$ cat src/rtl/clk_div_pkg.sv
// rtl/clk_div_pkg.sv - shared state enum and default parameters for clk_div_monitor
package clk_div_pkg;

  typedef enum logic [1:0] {
    IDLE = 2'd0,
    MEAS = 2'd1,
    LOST = 2'd2
  } mon_state_e;

  localparam int unsigned CNT_W_DEF       = 32;
  localparam int unsigned SYNC_STAGES_DEF = 2;
  localparam int unsigned TIMEOUT_DEF     = 32'd1000000;
  localparam int unsigned LOCK_CNT_DEF    = 4;
  localparam int unsigned TOL_DEF         = 0;

endpackage

$ cat src/rtl/clk_edge_sync.sv
// rtl/clk_edge_sync.sv - synchronizer chain plus previous-value register, emits rise/fall strobes
module clk_edge_sync #(
  parameter int unsigned SYNC_STAGES = 2
) (
  input  logic clk_i,
  input  logic rst,
  input  logic sig_i,
  output logic rise_o,
  output logic fall_o
);

  logic [SYNC_STAGES-1:0] sync_q;
  logic                   prev_q;

  always_ff @(posedge clk_i) begin
    if (rst) begin
      sync_q <= '0;
      prev_q <= 1'b0;
    end else begin
      sync_q <= {sync_q[SYNC_STAGES-2:0], sig_i};
      prev_q <= sync_q[SYNC_STAGES-1];
    end
  end

  assign rise_o = sync_q[SYNC_STAGES-1] & ~prev_q;
  assign fall_o = ~sync_q[SYNC_STAGES-1] & prev_q;

endmodule

$ cat src/rtl/clk_div_monitor.sv
// rtl/clk_div_monitor.sv - period/high-time measurement, lock and loss detection of a slow clock
// High-time logic is built only when CLK_DIV_MON_DUTY_EN is defined; otherwise high_o is 0.
module clk_div_monitor
  import clk_div_pkg::*;
#(
  parameter int unsigned CNT_W       = CNT_W_DEF,
  parameter int unsigned SYNC_STAGES = SYNC_STAGES_DEF,
  parameter int unsigned TIMEOUT     = TIMEOUT_DEF,
  parameter int unsigned LOCK_CNT    = LOCK_CNT_DEF,
  parameter int unsigned TOL         = TOL_DEF
) (
  input  logic             clk_i,
  input  logic             rst,
  input  logic             clk_in,
  output logic [CNT_W-1:0] period_o,
  output logic [CNT_W-1:0] high_o,
  output logic             valid_o,
  output logic             locked_o,
  output logic             lost_o
);

  localparam int unsigned       MW       = $clog2(LOCK_CNT + 1);
  localparam logic [MW-1:0]     LOCK_MAX = MW'(LOCK_CNT);
  localparam logic [CNT_W-1:0]  TO_LAST  = CNT_W'(TIMEOUT - 1);
  localparam logic [CNT_W:0]    TOL_W    = (CNT_W + 1)'(TOL);

  logic rise;
  logic fall;

  clk_edge_sync #(
    .SYNC_STAGES(SYNC_STAGES)
  ) u_edge (
    .clk_i (clk_i),
    .rst   (rst),
    .sig_i (clk_in),
    .rise_o(rise),
    .fall_o(fall)
  );

  mon_state_e       state_q, state_d;
  logic [CNT_W-1:0] cnt_q, cnt_d;
  logic [CNT_W-1:0] period_q, period_d;
  logic [MW-1:0]    match_q, match_d;
  logic             valid_q, valid_d;
  logic             locked_q, locked_d;

  // meas is the length ending at this cycle; a saturated counter reports all-ones.
  logic [CNT_W-1:0] meas;
  logic [CNT_W:0]   diff;
  logic [CNT_W:0]   abs_diff;
  logic             timeout;
  logic             match;

  assign meas     = (&cnt_q) ? cnt_q : cnt_q + 1'b1;
  assign cnt_d    = rise ? '0 : meas;
  assign timeout  = (cnt_q == TO_LAST);
  assign diff     = {1'b0, meas} - {1'b0, period_q};
  assign abs_diff = diff[CNT_W] ? (~diff + 1'b1) : diff;
  assign match    = (abs_diff <= TOL_W);

  always_comb begin
    state_d  = state_q;
    period_d = period_q;
    match_d  = match_q;
    valid_d  = 1'b0;
    locked_d = locked_q;
    case (state_q)
      IDLE: begin
        if (rise) begin
          state_d = MEAS;
        end else if (timeout) begin
          state_d  = LOST;
          match_d  = '0;
          locked_d = 1'b0;
        end
      end
      MEAS: begin
        if (rise) begin
          valid_d  = 1'b1;
          period_d = meas;
          if (match) begin
            if (match_q != LOCK_MAX) begin
              match_d = match_q + 1'b1;
            end
            locked_d = (match_d == LOCK_MAX);
          end else begin
            match_d  = '0;
            locked_d = 1'b0;
          end
        end else if (timeout) begin
          state_d  = LOST;
          match_d  = '0;
          locked_d = 1'b0;
        end
      end
      LOST: begin
        match_d  = '0;
        locked_d = 1'b0;
        if (rise) begin
          state_d = MEAS;
        end
      end
      default: begin
        state_d = IDLE;
      end
    endcase
  end

  always_ff @(posedge clk_i) begin
    if (rst) begin
      state_q  <= IDLE;
      cnt_q    <= '0;
      period_q <= '0;
      match_q  <= '0;
      valid_q  <= 1'b0;
      locked_q <= 1'b0;
    end else begin
      state_q  <= state_d;
      cnt_q    <= cnt_d;
      period_q <= period_d;
      match_q  <= match_d;
      valid_q  <= valid_d;
      locked_q <= locked_d;
    end
  end

`ifdef CLK_DIV_MON_DUTY_EN
  logic [CNT_W-1:0] high_q;

  always_ff @(posedge clk_i) begin
    if (rst) begin
      high_q <= '0;
    end else if (state_q == MEAS && fall) begin
      high_q <= meas;
    end
  end

  assign high_o = high_q;
`else
  logic unused_fall;
  assign unused_fall = fall;
  assign high_o      = '0;
`endif

  assign period_o = period_q;
  assign valid_o  = valid_q;
  assign locked_o = locked_q;
  assign lost_o   = (state_q == LOST);

endmodule

$ cat config.mk
export PLATFORM = asap7
export DESIGN_NAME = clk_div_monitor
export DESIGN_NICKNAME = d
export VERILOG_FILES = /design/src/rtl/clk_div_pkg.sv /design/src/rtl/clk_edge_sync.sv /design/src/rtl/clk_div_monitor.sv
export SDC_FILE = /design/constraint.sdc
export NUM_CORES = 1
export LEC_CHECK = 0
export BUFFER_PORTS_ARGS = -buffer_cell BUFx2_ASAP7_75t_R
export CAP_MARGIN = 20
export CORE_MARGIN = 2
export CORE_UTILIZATION = 65
export CORNER = TC
export CTS_BUF_LIST = BUFx8_ASAP7_75t_R
export CTS_CLUSTER_SIZE = 10
export DETAILED_ROUTE_END_ITERATION = 8
export GPL_ROUTABILITY_DRIVEN = 0
export GPL_TIMING_DRIVEN = 0
export PLACE_DENSITY = 0.87
export SYNTH_ARGS = -nofsm -noshare
export SYNTH_HDL_FRONTEND = slang
export SYNTH_SLANG_ARGS = --single-unit
$ cat constraint.sdc
# times in ps, capacitances in fF
create_clock -name clk_i -period 1910 [get_ports clk_i]
set_input_delay 477.5 -clock clk_i [delete_from_list [all_inputs] [get_ports clk_i]]
set_output_delay 477.5 -clock clk_i [all_outputs]
set_load 2 [all_outputs]
-- Word level (Yosys, flattened, before mapping)
Index checks and enable logic that the tools add are counted.
- mux-type cells: 22
- eq/ne operators: 8
- magnitude comparators: 1
- reduce and logical (&&, ||, !) cells: 8
- bitwise operators: 4
- add/subtract/negate cells: 4
- operators with widths (kind ; count):
    $add 33x1->33 const B ; 1
    $le 33x1->1 const B ; 1
    $mux 33 ; 1
    $not 33->33 ; 1
    $sub 32x32->33 ; 1
    $add 32x1->32 const B ; 1
    $eq 32x20->1 const B ; 1
    $mux 32 ; 1
    $reduce_and 32->1 ; 1
    $mux 3 ; 8
    $pmux 3 s3 ; 1
    $mux 2 ; 4
    $pmux 2 s3 ; 1
    $reduce_and 2->1 ; 3
    $mux 1 ; 5
    $ne 2x2->1 const B ; 2
    $reduce_or 2->1 ; 2
    $add 3x1->3 const B ; 1
    $eq 3x3->1 const B ; 1
    $ne 3x3->1 const B ; 1
    $pmux 1 s3 ; 1
    $reduce_bool 3->1 ; 1
    $eq 2x1->1 const B ; 1
    $eq 2x2->1 const B ; 1
    4 further kinds ; 5
- output and inout bits: 67
- logic and storage cells: 55
- register bits after elaboration: 74
- input bits: 3

-- Longest topological paths before layout
Gate-level depths: netlist (run 1).
- depth after elaboration: 14
- gate-level depth with buffers: 23
- gate-level depth less buffers: 17

-- Modules after synthesis
From an unflattened synthesis (run 1), not the netlist that was laid out.
- cells, all modules: 1119
- area total of the unflattened synthesis: 131.570 sq um
- modules (own cells, without submodules) (module ; area an instance (sq um) ; cells each ; times used ; sequential area each (sq um)):
    clk_div_monitor ; 130.024 ; 1109 ; 1 ; 20.704
    clk_edge_sync ; 1.545 ; 10 ; 1 ; 0.875

-- Worst setup path before layout (run 1)
OpenSTA, ideal clock, no wires.
- path kind: reg2reg
- start point: reg cnt_q[3]
- end point: reg match_q[0]
- clock period less this slack: 753.4 ps
- path slack: 1156.6 ps
- setup time: 17.8 ps
- data required time: 1892.2 ps
- cell stages (with the launch flop): 21
- arrival time: 735.5 ps
- path buffers: 3
- cells stage by stage: DFFHQNx1 -> BUFx6f -> OR5x1 -> OR5x2 -> NOR2x2 -> BUFx3 -> BUFx4f -> AO22x1 -> XNOR2x2 -> OA211x2 -> OA221x2 -> OR4x1 -> OR2x2 -> NAND2x1 -> AND4x1 -> OA33x2 -> AND4x1 -> AND5x1 -> AND3x1 -> AND5x1 -> OA21x2
- word-level cells in the longest chain between the ends: 10
- elaborated cells on any way between the ends: 14
- classes of those cells: add/sub (3); order compare (1); eq/ne (1); mux (7); bitwise (1); reduce/logical (1)
- ends and longest elaborated chain (item ; line ; source):
    from (decl) ; clk_div_monitor.sv:41 ; logic [CNT_W-1:0] cnt_q, cnt_d;
    from (signal assigned) ; clk_div_monitor.sv:119 ; cnt_q <= cnt_d;
    $add 32x1->32 / $reduce_and 32->1 (equally long branches) ; clk_div_monitor.sv:54 ; assign meas = (&cnt_q) ? cnt_q : cnt_q + 1'b1;
    $mux 32 ; clk_div_monitor.sv:54 ;
    $sub 32x32->33 ; clk_div_monitor.sv:57 ; assign diff = {1'b0, meas} - {1'b0, period_q};
    $not 33->33 ; clk_div_monitor.sv:58 ; assign abs_diff = diff[CNT_W] ? (~diff + 1'b1) : diff;
    $add 33x1->33 ; clk_div_monitor.sv:58 ;
    $mux 33 ; clk_div_monitor.sv:58 ;
    $le 33x1->1 ; clk_div_monitor.sv:59 ; assign match = (abs_diff <= TOL_W);
    $mux 3 ; clk_div_monitor.sv:81 ; if (match) begin
    $mux 3 ; clk_div_monitor.sv:78 ; if (rise) begin
    $pmux 3 s3 (*) ; clk_div_monitor.sv:67 ; case (state_q)
    to (signal assigned) ; clk_div_monitor.sv:121 ; match_q <= match_d;
    to (decl) ; clk_div_monitor.sv:43 ; logic [MW-1:0] match_q, match_d;
Mark *: on every way between the ends. The rest lies on a longest branch, timed or not. The select of a mux whose other input is x is not followed.
A chain may end at the register's enable or synchronous reset.

-- Final worst setup path (run 1)
Same ends and word-level chain as after synthesis.

==> out/metrics.cfg, run 1 <==
[run_status]
status=complete, no violations

[floorplanning]
std_cell_rows=52
die_area_um2=341
fp.coreArea_um2=202
fp.dieH_um=18.5
chipWidth_um=18.5
io_pins=70
start_util=0.674

[final_layout]
drive_gt1_frac=0.425
fin_nets=1226
area_delta_synth_final_pct=7.04
final_common_cell=BUFx2
final_cell_mix=BUFx2 (123), AO21x1 (101), AND2x2 (87)
fill_cells=1108
finalInstanceArea_um2=145
antenna_cells=0

[power]
power.total_mw=0.137
power_density_nw_per_um2=942
power.leakage_nw=159
ir_drop_uv=519

[cts]
cts_setup_buffers=0
root_buffer=BUFx8
post_cts_resize_count=0
clock_latency_ps=58
cts_buffer_depth=2
cts_buffers=9
cts_tree=done
cts_hold_buffers=0
clk_pin_slew_ps=19
h-tree-depth=3
cts_sinks=74

[detailed_routing]
wl_m2_mm=1.16
wl_per_cell_um=2.66
vias_per_cell=8.98
drc_errors=0
dr.first_iter.drc_count=508
drt_pass1_iterations=4
wirelength_mm=3.54
dr_total_vias=12000
wl_m3_mm=1.76
wl_m4_um=547
ant_nets=0

[synth]
ys.flop_type=DFFHQNx1
async_flop_share=0
synth_cell_types=53
ys_warn_count=1
synth_area_um2=136
ys_ff_latch=74
syn_inst=1145
syn_area_per_cell_um2=0.119
synth_seq_area_share=0.159

[worst_setup_path]
crit_type=register to register
crit_path_top_delay_cell=OR5x2
path_cells=BUFx6f > OR5x1 > OR5x2 > NOR2x2 > BUFx3 > BUFx4f > AO22x1 > XNOR2x2 > OA211x2 > OA221x2 > OR4x1 > OR2x2 > NAND2x1 > AND4x1 > OA33x2 > AND4x1 > AND5x1 > AND3x1 > AND5x1 > OA21x2
arrival_ps=886
worst_setup_path_start_kind=register
max_stage_delay_ps=73
reg2reg_from=cnt_q[3]
reg2reg_slack_ps=1068
cp.required_ps=1955
worst_setup_path_end_kind=register
crit_start=cnt_q[3]
crit_buf_inv=3
worst-path-max-fanout=10
cp_top_family=simple AND/OR/NAND/NOR gates

[min_path]
hp-class=register to register
worstHoldStart=u_edge.sync_q[0]

[timing]
min_period_ps=842
worst_slack_ps=1068
tightest_slew_ps=123
setup_tns_ps=0
slew_headroom=0.617
fmaxAchievable_mhz=1190
fin_crit_sh=0.441
drv_slew=0
skew_ps=5.20
hold_viol_final=0
setup_viol=0
rsz0062_at_grt=false

[placed_design]
detailed_place_hpwl_mm=2.78
place_area_um2=143
io_buffer_count=36
post-place-ws_ps=1078

[grt]
grt_pass1_wl_mm=5.32
grt_pass1_vias=10100
gr-usage-all-layers=0.120
grt_start_max_net_pins=15
grt_overflow=0

[job]
cap_violations=0

==> worst paths after layout <==
kind | endpoint | cells past startpoint
max | match_q[0] | 20
min | u_edge.sync_q[1] | 1
min reg2reg | u_edge.sync_q[1] | 1
max reg2reg | match_q[0] | 20
==> layout make-up <==
cell class | instances | area (um2) | area share
inverters | 69 | 3.02 | 0.0208
clock buffers | 10 | 1.75 | 0.0120
repair buffers | 36 | 2.62 | 0.0181
tie cells | 32 | 1.40 | 0.00963
clock inverters | 6 | 0.802 | 0.00552
flip-flops and latches | 74 | 21.6 | 0.148
multi-input cells | 891 | 102 | 0.702
plain buffers | 110 | 9.11 | 0.0627
well taps | 104 | 3.03 | 0.0209
==> sequential cells by signal (all words and copies together) (netlist names) <==
name and count:
cnt_q 32, locked_o 1, match_q 3, period_o 32
state_q 2, u_edge.prev_q 1, u_edge.sync_q 2, valid_o 1
==> metrics by stage <==
step | instances | util | hold slack, ps
2_1_floorplan | 1176 | - | 48.7
3_3_place_gp | 1316 | 0.708 | 50.3
3_5_place_dp | 1316 | 0.708 | 50.1
4_1_cts | 1332 | 0.721 | 48.6
5_1_grt | 1332 | 0.721 | 48.9
6_report | 1332 | 0.721 | 47.8
==> cells in the mapped netlist, types with 4 or more instances <==
| cell | number | area (um2) |
|---|---|---|
| OR5x1 | 10 | 1.17 |
| AO32x1 | 19 | 2.22 |
| BUFx3 | 7 | 0.612 |
| AOI21x1 | 27 | 3.15 |
| OR2x2 | 40 | 3.50 |
| OA22x2 | 5 | 0.729 |
| BUFx6f | 10 | 1.46 |
| OA31x2 | 8 | 1.75 |
| OAI22x1 | 5 | 0.729 |
| NOR3x1 | 13 | 2.08 |
| BUFx4f | 4 | 0.467 |
| OA211x2 | 63 | 7.35 |
| OAI21x1 | 25 | 2.92 |
| AO211x2 | 14 | 3.27 |
| BUFx2 | 87 | 6.34 |
| MAJx2 | 12 | 1.57 |
| AOI221x1 | 12 | 2.45 |
| OR3x1 | 35 | 3.06 |
| NOR2x1 | 43 | 3.76 |
| AND2x2 | 87 | 7.61 |
| INVx1 | 69 | 3.02 |
| NAND2x1 | 40 | 3.50 |
| AND4x1 | 36 | 3.67 |
| OR4x1 | 39 | 3.98 |
| AOI22x1 | 5 | 0.729 |
| XOR2x2 | 12 | 1.92 |
| AOI211x1 | 12 | 2.10 |
| AO22x1 | 10 | 1.31 |
| AO221x1 | 27 | 3.94 |
| XNOR2x2 | 52 | 8.34 |
| AO31x2 | 6 | 1.40 |
| AND3x1 | 46 | 4.02 |
| DFFHQNx1 | 74 | 21.6 |
| NAND3x1 | 8 | 1.28 |
| AND5x1 | 16 | 1.87 |
| OA21x2 | 40 | 4.08 |
| AO21x1 | 101 | 8.84 |
==> layer usage <==
layer | global-route usage | share of wire
M6 | 0 | 0.00085
M4 | 0.0396 | 0.15
M3 | 0.253 | 0.50
M2 | 0.267 | 0.33
M5 | 0.0172 | 0.019
M7 | 0 | 0
==> where the power goes <==
group / switching [mW] / internal (mW)
Sequential: 0.000517 / 0.0466
Combinational: 0.0238 / 0.0259
Clock: 0.0204 / 0.0196
Total: 0.0447 / 0.0921
==> kinds of logic after synthesis <==
| group | Yosys count | share of synthesized area |
|---|---|---|
| AND/OR/NAND/NOR | 424 | 0.304 |
| AO/OA/AOI/OAI | 389 | 0.357 |
| adder cells (fa/ha/maj) | 12 | 0.0116 |
| buffers and inverters | 179 | 0.0893 |
| flip-flops | 74 | 0.159 |
| XOR/XNOR | 66 | 0.0781 |
| other | 1 | 0.000322 |
No activity file was read; power rests on OpenSTA's default activity.
==> inputs of run 2 (changes only) <==
--- a/config.mk
+++ b/config.mk
@@ -5,17 +5,18 @@
 export SDC_FILE = /design/constraint.sdc
 export NUM_CORES = 1
 export LEC_CHECK = 0
+export ABC_AREA = 1
 export BUFFER_PORTS_ARGS = -buffer_cell BUFx2_ASAP7_75t_R
 export CAP_MARGIN = 20
 export CORE_MARGIN = 2
-export CORE_UTILIZATION = 65
+export CORE_UTILIZATION = 57
 export CORNER = TC
 export CTS_BUF_LIST = BUFx8_ASAP7_75t_R
 export CTS_CLUSTER_SIZE = 10
 export DETAILED_ROUTE_END_ITERATION = 8
 export GPL_ROUTABILITY_DRIVEN = 0
 export GPL_TIMING_DRIVEN = 0
-export PLACE_DENSITY = 0.87
+export PLACE_DENSITY = 0.81
 export SYNTH_ARGS = -nofsm -noshare
 export SYNTH_HDL_FRONTEND = slang
 export SYNTH_SLANG_ARGS = --single-unit
==> constraint.sdc (replaced) <==
# times in ps, capacitances in fF
create_clock -name clk_i -period 750 [get_ports clk_i]
set_input_delay 187.5 -clock clk_i [delete_from_list [all_inputs] [get_ports clk_i]]
set_output_delay 187.5 -clock clk_i [all_outputs]
set_load 2 [all_outputs]
==> run 2 against run 1 <==
Net effect: routed wire length decreased by 23%; register-to-register slack lost 1000 ps; setup slack got worse by 1000 ps; via count fell by 22%; final cell count up 1.1%; area after synthesis shrank 7.8%; global-route usage decreased by 2.8 points; maximum frequency grew 22%; critical path depth rose by 2; worst hold slack improved by 2.4 ps; power grew 130%; critical path type unchanged; highest routed layer is now M5.
==> out/metrics.cfg, run 2 <==
[cts]
cts_setup_buffers=0  ; unchanged
cts_hold_buffers=0  ; unchanged
clk_pin_slew_ps=18  ; was 19 ps
h-tree-depth=3  ; unchanged
clock_latency_ps=57  ; was 58 ps
cts_sinks=74  ; unchanged
cts_tree=done  ; unchanged
root_buffer=BUFx8  ; unchanged
cts_buffers=9  ; unchanged
post_cts_resize_count=0  ; unchanged
cts_buffer_depth=2  ; unchanged

[worst_setup_path]
crit_type=register to register  ; unchanged
worst_setup_path_start_kind=register  ; unchanged
arrival_ps=740  ; was 886 ps
worst-path-max-fanout=10  ; unchanged
worst_setup_path_end_kind=register  ; unchanged
cp.required_ps=800  ; was 1955 ps

[power]
ir_drop_uv=1220  ; was 519 uV
switching_share=0.342  ; was 0.327
power_density_nw_per_um2=2370  ; was 942 nW/um2
power.total_mw=0.318  ; was 0.137 mW
clockPowerShare=0.304  ; was 0.292
p_comb_frac=0.316  ; was 0.364
power_frac_seq=0.381  ; was 0.344
power.leakage_nw=138  ; was 159 nW
switchingPower_mw=0.109  ; was 0.0447 mW
power.internal_mw=0.209  ; was 0.0921 mW

[final_layout]
fin_nets=1236  ; was 1226
drive_gt1_frac=0.213  ; was 0.425
fill_cells=1208  ; was 1108
area_delta_synth_final_pct=7.48  ; was 7.04%
final_common_cell=NOR2x1  ; was BUFx2
antenna_cells=0  ; unchanged
final_cell_mix=NOR2x1 (207), NAND2x1 (176), INVx1 (155)  ; was BUFx2 (123), AO21x1 (101), AND2x2 (87)
fin_util=0.626  ; was 0.721

[timing]
rsz0062_at_grt=false  ; unchanged
timing.hold.ws_ps=50.3  ; was 47.8 ps
hold_viol_final=0  ; unchanged
fin_crit_sh=0.921  ; was 0.441
setup_viol=0  ; unchanged
skew_ps=4.68  ; was 5.20 ps
tightest_slew_ps=75.3  ; was 123 ps
fmaxAchievable_mhz=1450  ; was 1190 MHz
min_period_ps=691  ; was 842 ps
worst_slack_ps=59.3  ; was 1068 ps
setup_tns_ps=0  ; unchanged
slew_headroom=0.765  ; was 0.617
drv_slew=0  ; unchanged

[synth]
synth_seq_area_share=0.172  ; was 0.159
synth_cell_types=33  ; was 53
synth_area_um2=125  ; was 136 um2
synth_top_area_frac=0.172  ; was 0.159
ys_warn_count=1  ; unchanged
async_flop_share=0  ; unchanged
syn_area_per_cell_um2=0.108  ; was 0.119 um2
syn_inst=1155  ; was 1145
synthTopCellsByArea=DFFHQNx1 (17%), NOR2x1 (14%), NAND2x1 (12%), AOI21x1 (12%), OAI21x1 (11%)  ; was DFFHQNx1 (16%), AO21x1 (6.5%), XNOR2x2 (6.1%), AND2x2 (5.6%), OA211x2 (5.4%)
yosysMostFrequentCell=NOR2x1  ; was AO21x1
ys_ff_latch=74  ; unchanged
ys.flop_type=DFFHQNx1  ; unchanged
synth_top_area_cell=DFFHQNx1  ; unchanged
synth_commonest_cells=NOR2x1 (207), NAND2x1 (176), INVx1 (155), AOI21x1 (124), OAI21x1 (113)  ; was AO21x1 (101), AND2x2 (87), BUFx2 (87), DFFHQNx1 (74), INVx1 (69)

[floorplanning]
fp.coreArea_um2=215  ; was 202 um2
std_cell_rows=54  ; was 52
start_util=0.583  ; was 0.674
die_area_um2=354  ; was 341 um2
io_pins=70  ; unchanged
chipWidth_um=18.8  ; was 18.5 um
fp.dieH_um=18.8  ; was 18.5 um

[run_status]
status=complete, no violations  ; unchanged

[detailed_routing]
wl_per_cell_um=2.02  ; was 2.66 um
ant_nets=0  ; unchanged
drt_pass1_iterations=4  ; unchanged
wl_m2_mm=1.08  ; was 1.16 mm
dr_total_vias=9312  ; was 12000
dr.first_iter.drc_count=97  ; was 508
drc_errors=0  ; unchanged
vias_per_cell=6.92  ; was 8.98
wl_m3_mm=1.33  ; was 1.76 mm
wirelength_mm=2.72  ; was 3.54 mm
wl_m4_um=265  ; was 547 um

[grt]
grt_start_max_net_pins=14  ; was 15
grt_pass1_vias=8298  ; was 10100
grt_pass1_wl_mm=4.28  ; was 5.32 mm
grt_overflow=0  ; unchanged
gr-usage-all-layers=0.0922  ; was 0.120

[placed_design]
io_buffer_count=36  ; unchanged
detailed_place_hpwl_mm=2.35  ; was 2.78 mm
post-place-ws_ps=73.6  ; was 1078 ps

[min_path]
hp-class=register to register  ; unchanged

[job]
cap_violations=0  ; unchanged

run 2: worst max-delay path: stages (launching register included):
cell and delay [ps]:
DFFHQNx1 75, NOR2x2 28, NAND2x1 40, NOR2x2 31, NAND2x2 44, BUFx2 57, OAI21x1 37, XOR2x2 51
NOR2x1 23, AOI21x1 28, OAI21x1 26, NAND2x1 27, NAND2x1 22, NAND2x1 17, AOI21x1 12, NOR2x1 16
NOR2x1 13, NAND2x1 20, NOR3x1 28, NAND3x2 32, NOR3x1 21, OAI21x1 16, AOI21x1 11
run 2: per-layer routing:
layer | share of wire | vias up | GRT usage
M1 | - | 3760 | -
M2 | 0.40 | 5008 | 0.222
M3 | 0.49 | 500 | 0.187
M4 | 0.097 | 44 | 0.0235
M5 | 0.014 | 0 | 0.0113
M6 | 0 | 0 | 0
M7 | 0 | - | 0
run 2: final timing paths:
path / start / to / slack, ps / cells past startpoint
max: cnt_q[9] / match_q[1] / 59 / 22
min: u_edge.sync_q[0] / u_edge.sync_q[1] / 50 / 1
max reg2reg: cnt_q[9] / match_q[1] / 59 / 22
min reg2reg: u_edge.sync_q[0] / u_edge.sync_q[1] / 50 / 1
run 2: stage by stage:
stage,cells,instance area [um2]
floorplan,1186,127
global placement,1330,132
detailed placement,1330,132
CTS,1346,135
global route,1346,135
finish,1346,135
run 2: power groups by stage:
stage	sequential, mW	combinational, mW	clock, mW
floorplan	0.125	0.0902	0
global placement	0.125	0.0991	0
detailed placement	0.125	0.100	0
CTS	0.121	0.100	0.0975
global route	0.121	0.105	0.101
finish	0.121	0.101	0.0967
run 2: cell families after synthesis:
logic type	after synthesis	synth area share
xor+xnor	54	0.0691
compound gates	304	0.275
fa+ha+maj	2	0.00209
flops	74	0.172
buf+inv	216	0.0918
simple gates	504	0.389
other cells	1	0.000349
run 2: area by class of cell:
cell class,instances,area (um2),area share
plain buffers,57,4.49,0.0334
clock buffers,10,1.75,0.0130
clock inverters,6,0.496,0.00368
inverters,159,7.01,0.0521
multi-input cells,864,92.1,0.684
flip-flops and latches,74,21.6,0.160
well taps,108,3.15,0.0234
tie cells,32,1.40,0.0104
repair buffers,36,2.62,0.0195
==> inputs of run 3 (changes only) <==
--- a/config.mk
+++ b/config.mk
@@ -6,14 +6,14 @@
 export NUM_CORES = 1
 export LEC_CHECK = 0
 export ABC_AREA = 1
-export BUFFER_PORTS_ARGS = -buffer_cell BUFx2_ASAP7_75t_R
 export CAP_MARGIN = 20
 export CORE_MARGIN = 2
-export CORE_UTILIZATION = 57
+export CORE_UTILIZATION = 60
 export CORNER = TC
 export CTS_BUF_LIST = BUFx8_ASAP7_75t_R
 export CTS_CLUSTER_SIZE = 10
 export DETAILED_ROUTE_END_ITERATION = 8
+export DONT_BUFFER_PORTS = 1
 export GPL_ROUTABILITY_DRIVEN = 0
 export GPL_TIMING_DRIVEN = 0
 export PLACE_DENSITY = 0.81
==> constraint.sdc (replaced) <==
# times in ps, capacitances in fF
create_clock -name clk_i -period 580 [get_ports clk_i]
set_input_delay 58 -clock clk_i [delete_from_list [all_inputs] [get_ports clk_i]]
set_output_delay 58 -clock clk_i [all_outputs]
set_load 2 [all_outputs]
==> run 3 against run 2 <==
Net effect: core utilization is 11 points higher; via count is 7.8% higher; the run now ends with negative setup slack unresolved; critical path type unchanged; largest power group unchanged; sequential power is 30% higher; sequential share of layout area is 1.5 points lower; critical path depth grew 2; critical endpoint is now locked_o; count of clock-buffer cells in the layout down 1; worst hold slack got worse by 45 ps; largest cell class unchanged; routed wire length grew 15%.
==> out/metrics.cfg, run 3 (synthesis gave the netlist of run 2 again) <==
[power]
power_frac_seq=0.375  ; was 0.381
power.internal_mw=0.272  ; was 0.209 mW
switchingPower_mw=0.145  ; was 0.109 mW
ir_drop_uv=1310  ; was 1220 uV
power_density_nw_per_um2=2800  ; was 2370 nW/um2
clockPowerShare=0.286  ; was 0.304
power.total_mw=0.417  ; was 0.318 mW
switching_share=0.347  ; was 0.342
p_comb_frac=0.338  ; was 0.316
power.leakage_nw=169  ; was 138 nW

[final_layout]
fin_util=0.739  ; was 0.626
area_delta_synth_final_pct=18.9  ; was 7.48%
final_common_cell=NOR2x1  ; unchanged
fin_nets=1345  ; was 1236
fill_cells=1011  ; was 1208
antenna_cells=0  ; unchanged
drive_gt1_frac=0.325  ; was 0.213
final_cells=1451  ; was 1346
finalInstanceArea_um2=149  ; was 135 um2
final_cell_mix=NOR2x1 (176), NAND2x1 (152), INVx1 (149)  ; was NOR2x1 (207), NAND2x1 (176), INVx1 (155)

[worst_setup_path]
path_cells=NOR2x1 > NAND2x1 > NOR2x2 > NAND2x2 > NOR2x2 > BUFx6f > BUFx3 > AOI21x1 > BUFx3 > XOR2x2 > NAND2x1 > NOR2x1 > NAND2x2 > NOR2x1 > NAND2x1 > NAND3x1 > NAND2x1 > NOR2x1 > NAND2x1 > NOR3x1 > NAND3x2 > NOR3x1 > OAI21x1 > AOI21x1  ; was NOR2x2 > NAND2x1 > NOR2x2 > NAND2x2 > BUFx2 > OAI21x1 > XOR2x2 > NOR2x1 > AOI21x1 > OAI21x1 > NAND2x1 > NAND2x1 > NAND2x1 > AOI21x1 > NOR2x1 > NOR2x1 > NAND2x1 > NOR3x1 > NAND3x2 > NOR3x1 > OAI21x1 > AOI21x1
worst_setup_path_start_kind=register  ; unchanged
worst_setup_path_end_kind=register  ; unchanged
max_stage_delay_ps=65  ; was 75 ps
path_common_cell=NAND2x1  ; unchanged
crit_path_top_delay_cell=DFFHQNx1  ; unchanged
worst-path-max-fanout=5  ; was 10
crit_type=register to register  ; unchanged
arrival_ps=644  ; was 740 ps
cp.required_ps=631  ; was 800 ps

[cts]
cts_buffers=9  ; unchanged
clk_pin_slew_ps=18  ; about the same
cts_buffer_depth=2  ; unchanged
cts_sinks=74  ; unchanged
cts_tree=done  ; unchanged
h-tree-depth=3  ; unchanged
root_buffer=BUFx8  ; unchanged
cts_hold_buffers=0  ; unchanged
clock_latency_ps=56  ; was 57 ps

[timing]
drv_slew=0  ; unchanged
setup_viol=4  ; was 0
fmaxAchievable_mhz=1690  ; was 1450 MHz
worst_slack_ps=-13.0  ; was 59.3 ps
timing.hold.ws_ps=5.19  ; was 50.3 ps
tightest_slew_ps=72.0  ; was 75.3 ps
skew_ps=3.80  ; was 4.68 ps
hold_viol_final=0  ; unchanged
min_period_ps=593  ; was 691 ps
rsz0062_at_grt=true  ; was false
setup_tns_ps=-46.1  ; was 0 ps
slew_headroom=0.775  ; was 0.765
fin_crit_sh=1.02  ; was 0.921

[grt]
gr-usage-all-layers=0.105  ; was 0.0922
grt_start_max_net_pins=14  ; unchanged
grt_pass1_wl_mm=4.60  ; was 4.28 mm
grt_overflow=0  ; unchanged
grt_pass1_vias=8935  ; was 8298

[floorplanning]
fp.dieH_um=18.4  ; was 18.8 um
io_pins=70  ; unchanged
chipWidth_um=18.4  ; was 18.8 um
std_cell_rows=52  ; was 54
die_area_um2=340  ; was 354 um2
start_util=0.621  ; was 0.583
fp.coreArea_um2=202  ; was 215 um2

[detailed_routing]
dr_total_vias=10000  ; was 9312
ant_nets=0  ; unchanged
drc_errors=0  ; unchanged
wirelength_mm=3.12  ; was 2.72 mm
drt_pass1_iterations=4  ; unchanged
dr.first_iter.drc_count=101  ; was 97
wl_per_cell_um=2.15  ; was 2.02 um
vias_per_cell=6.92  ; about the same

[run_status]
status=finished with violations  ; was complete, no violations
violations=negative setup slack

[placed_design]
io_buffer_count=0  ; was 36
post-place-ws_ps=-80.5  ; was 73.6 ps
placed_cells_incl_taps=1290  ; was 1330
detailed_place_hpwl_mm=2.35  ; about the same
place_area_um2=130  ; was 132 um2

[job]
cap_violations=0  ; unchanged

[min_path]
hp-class=input pin to register  ; was register to register

[run 3: path summary, 6_finish.rpt]
check | slack (ps) | to | from | depth (start not counted)
worst min register to register | 49 | u_edge.sync_q[1] | u_edge.sync_q[0] | 1
worst min-delay path | 5 | u_edge.sync_q[0] | clk_in | 1
worst max-delay path | -13 | locked_o | cnt_q[4] | 24
worst max register to register | -13 | locked_o | cnt_q[4] | 24
[run 3: final cells by class]
| cell class | count | area [um2] | area share |
|---|---|---|---|
| Tie cell | 32 | 1.40 | 0.00940 |
| Clock buffer | 9 | 1.57 | 0.0106 |
| Timing Repair Buffer | 145 | 13.0 | 0.0876 |
| Multi-Input combinational cell | 864 | 95.7 | 0.643 |
| Clock inverter | 7 | 0.539 | 0.00362 |
| Tap cell | 104 | 3.03 | 0.0204 |
| Buffer | 57 | 4.90 | 0.0329 |
| Sequential cell | 74 | 21.6 | 0.145 |
| Inverter | 159 | 7.10 | 0.0477 |
[run 3: layer usage]
layer,track usage,wire length [um]
M7,0,1
M6,0,2
M5,0.0140,47
M4,0.0402,380
M3,0.228,1620
M2,0.225,1060
[run 3: what timing repair did]
item / in CTS / in global routing
setup endpoints to repair: 4 / 4
gates cloned: 1 / 0
resized for setup: 62 / 16
pin swaps: 70 / 64
setup buffers: 94 / 50
[run 3: worst max-delay path, delay by kind of cell (launching register included)]
kind	cells	cell delay, ps
buffers and inverters	3	75
AO/OA/AOI/OAI	3	51
AND/OR/NAND/NOR	17	354
XOR/XNOR	1	33
flip-flops	1	65
[run 3: power by group through the flow]
stage	clock, mW	sequential [mW]	combinational [mW]
floorplan	0	0.162	0.117
global placement	0	0.162	0.127
detailed placement	0	0.162	0.128
CTS	0.119	0.157	0.136
global route	0.125	0.157	0.147
finish	0.120	0.157	0.141
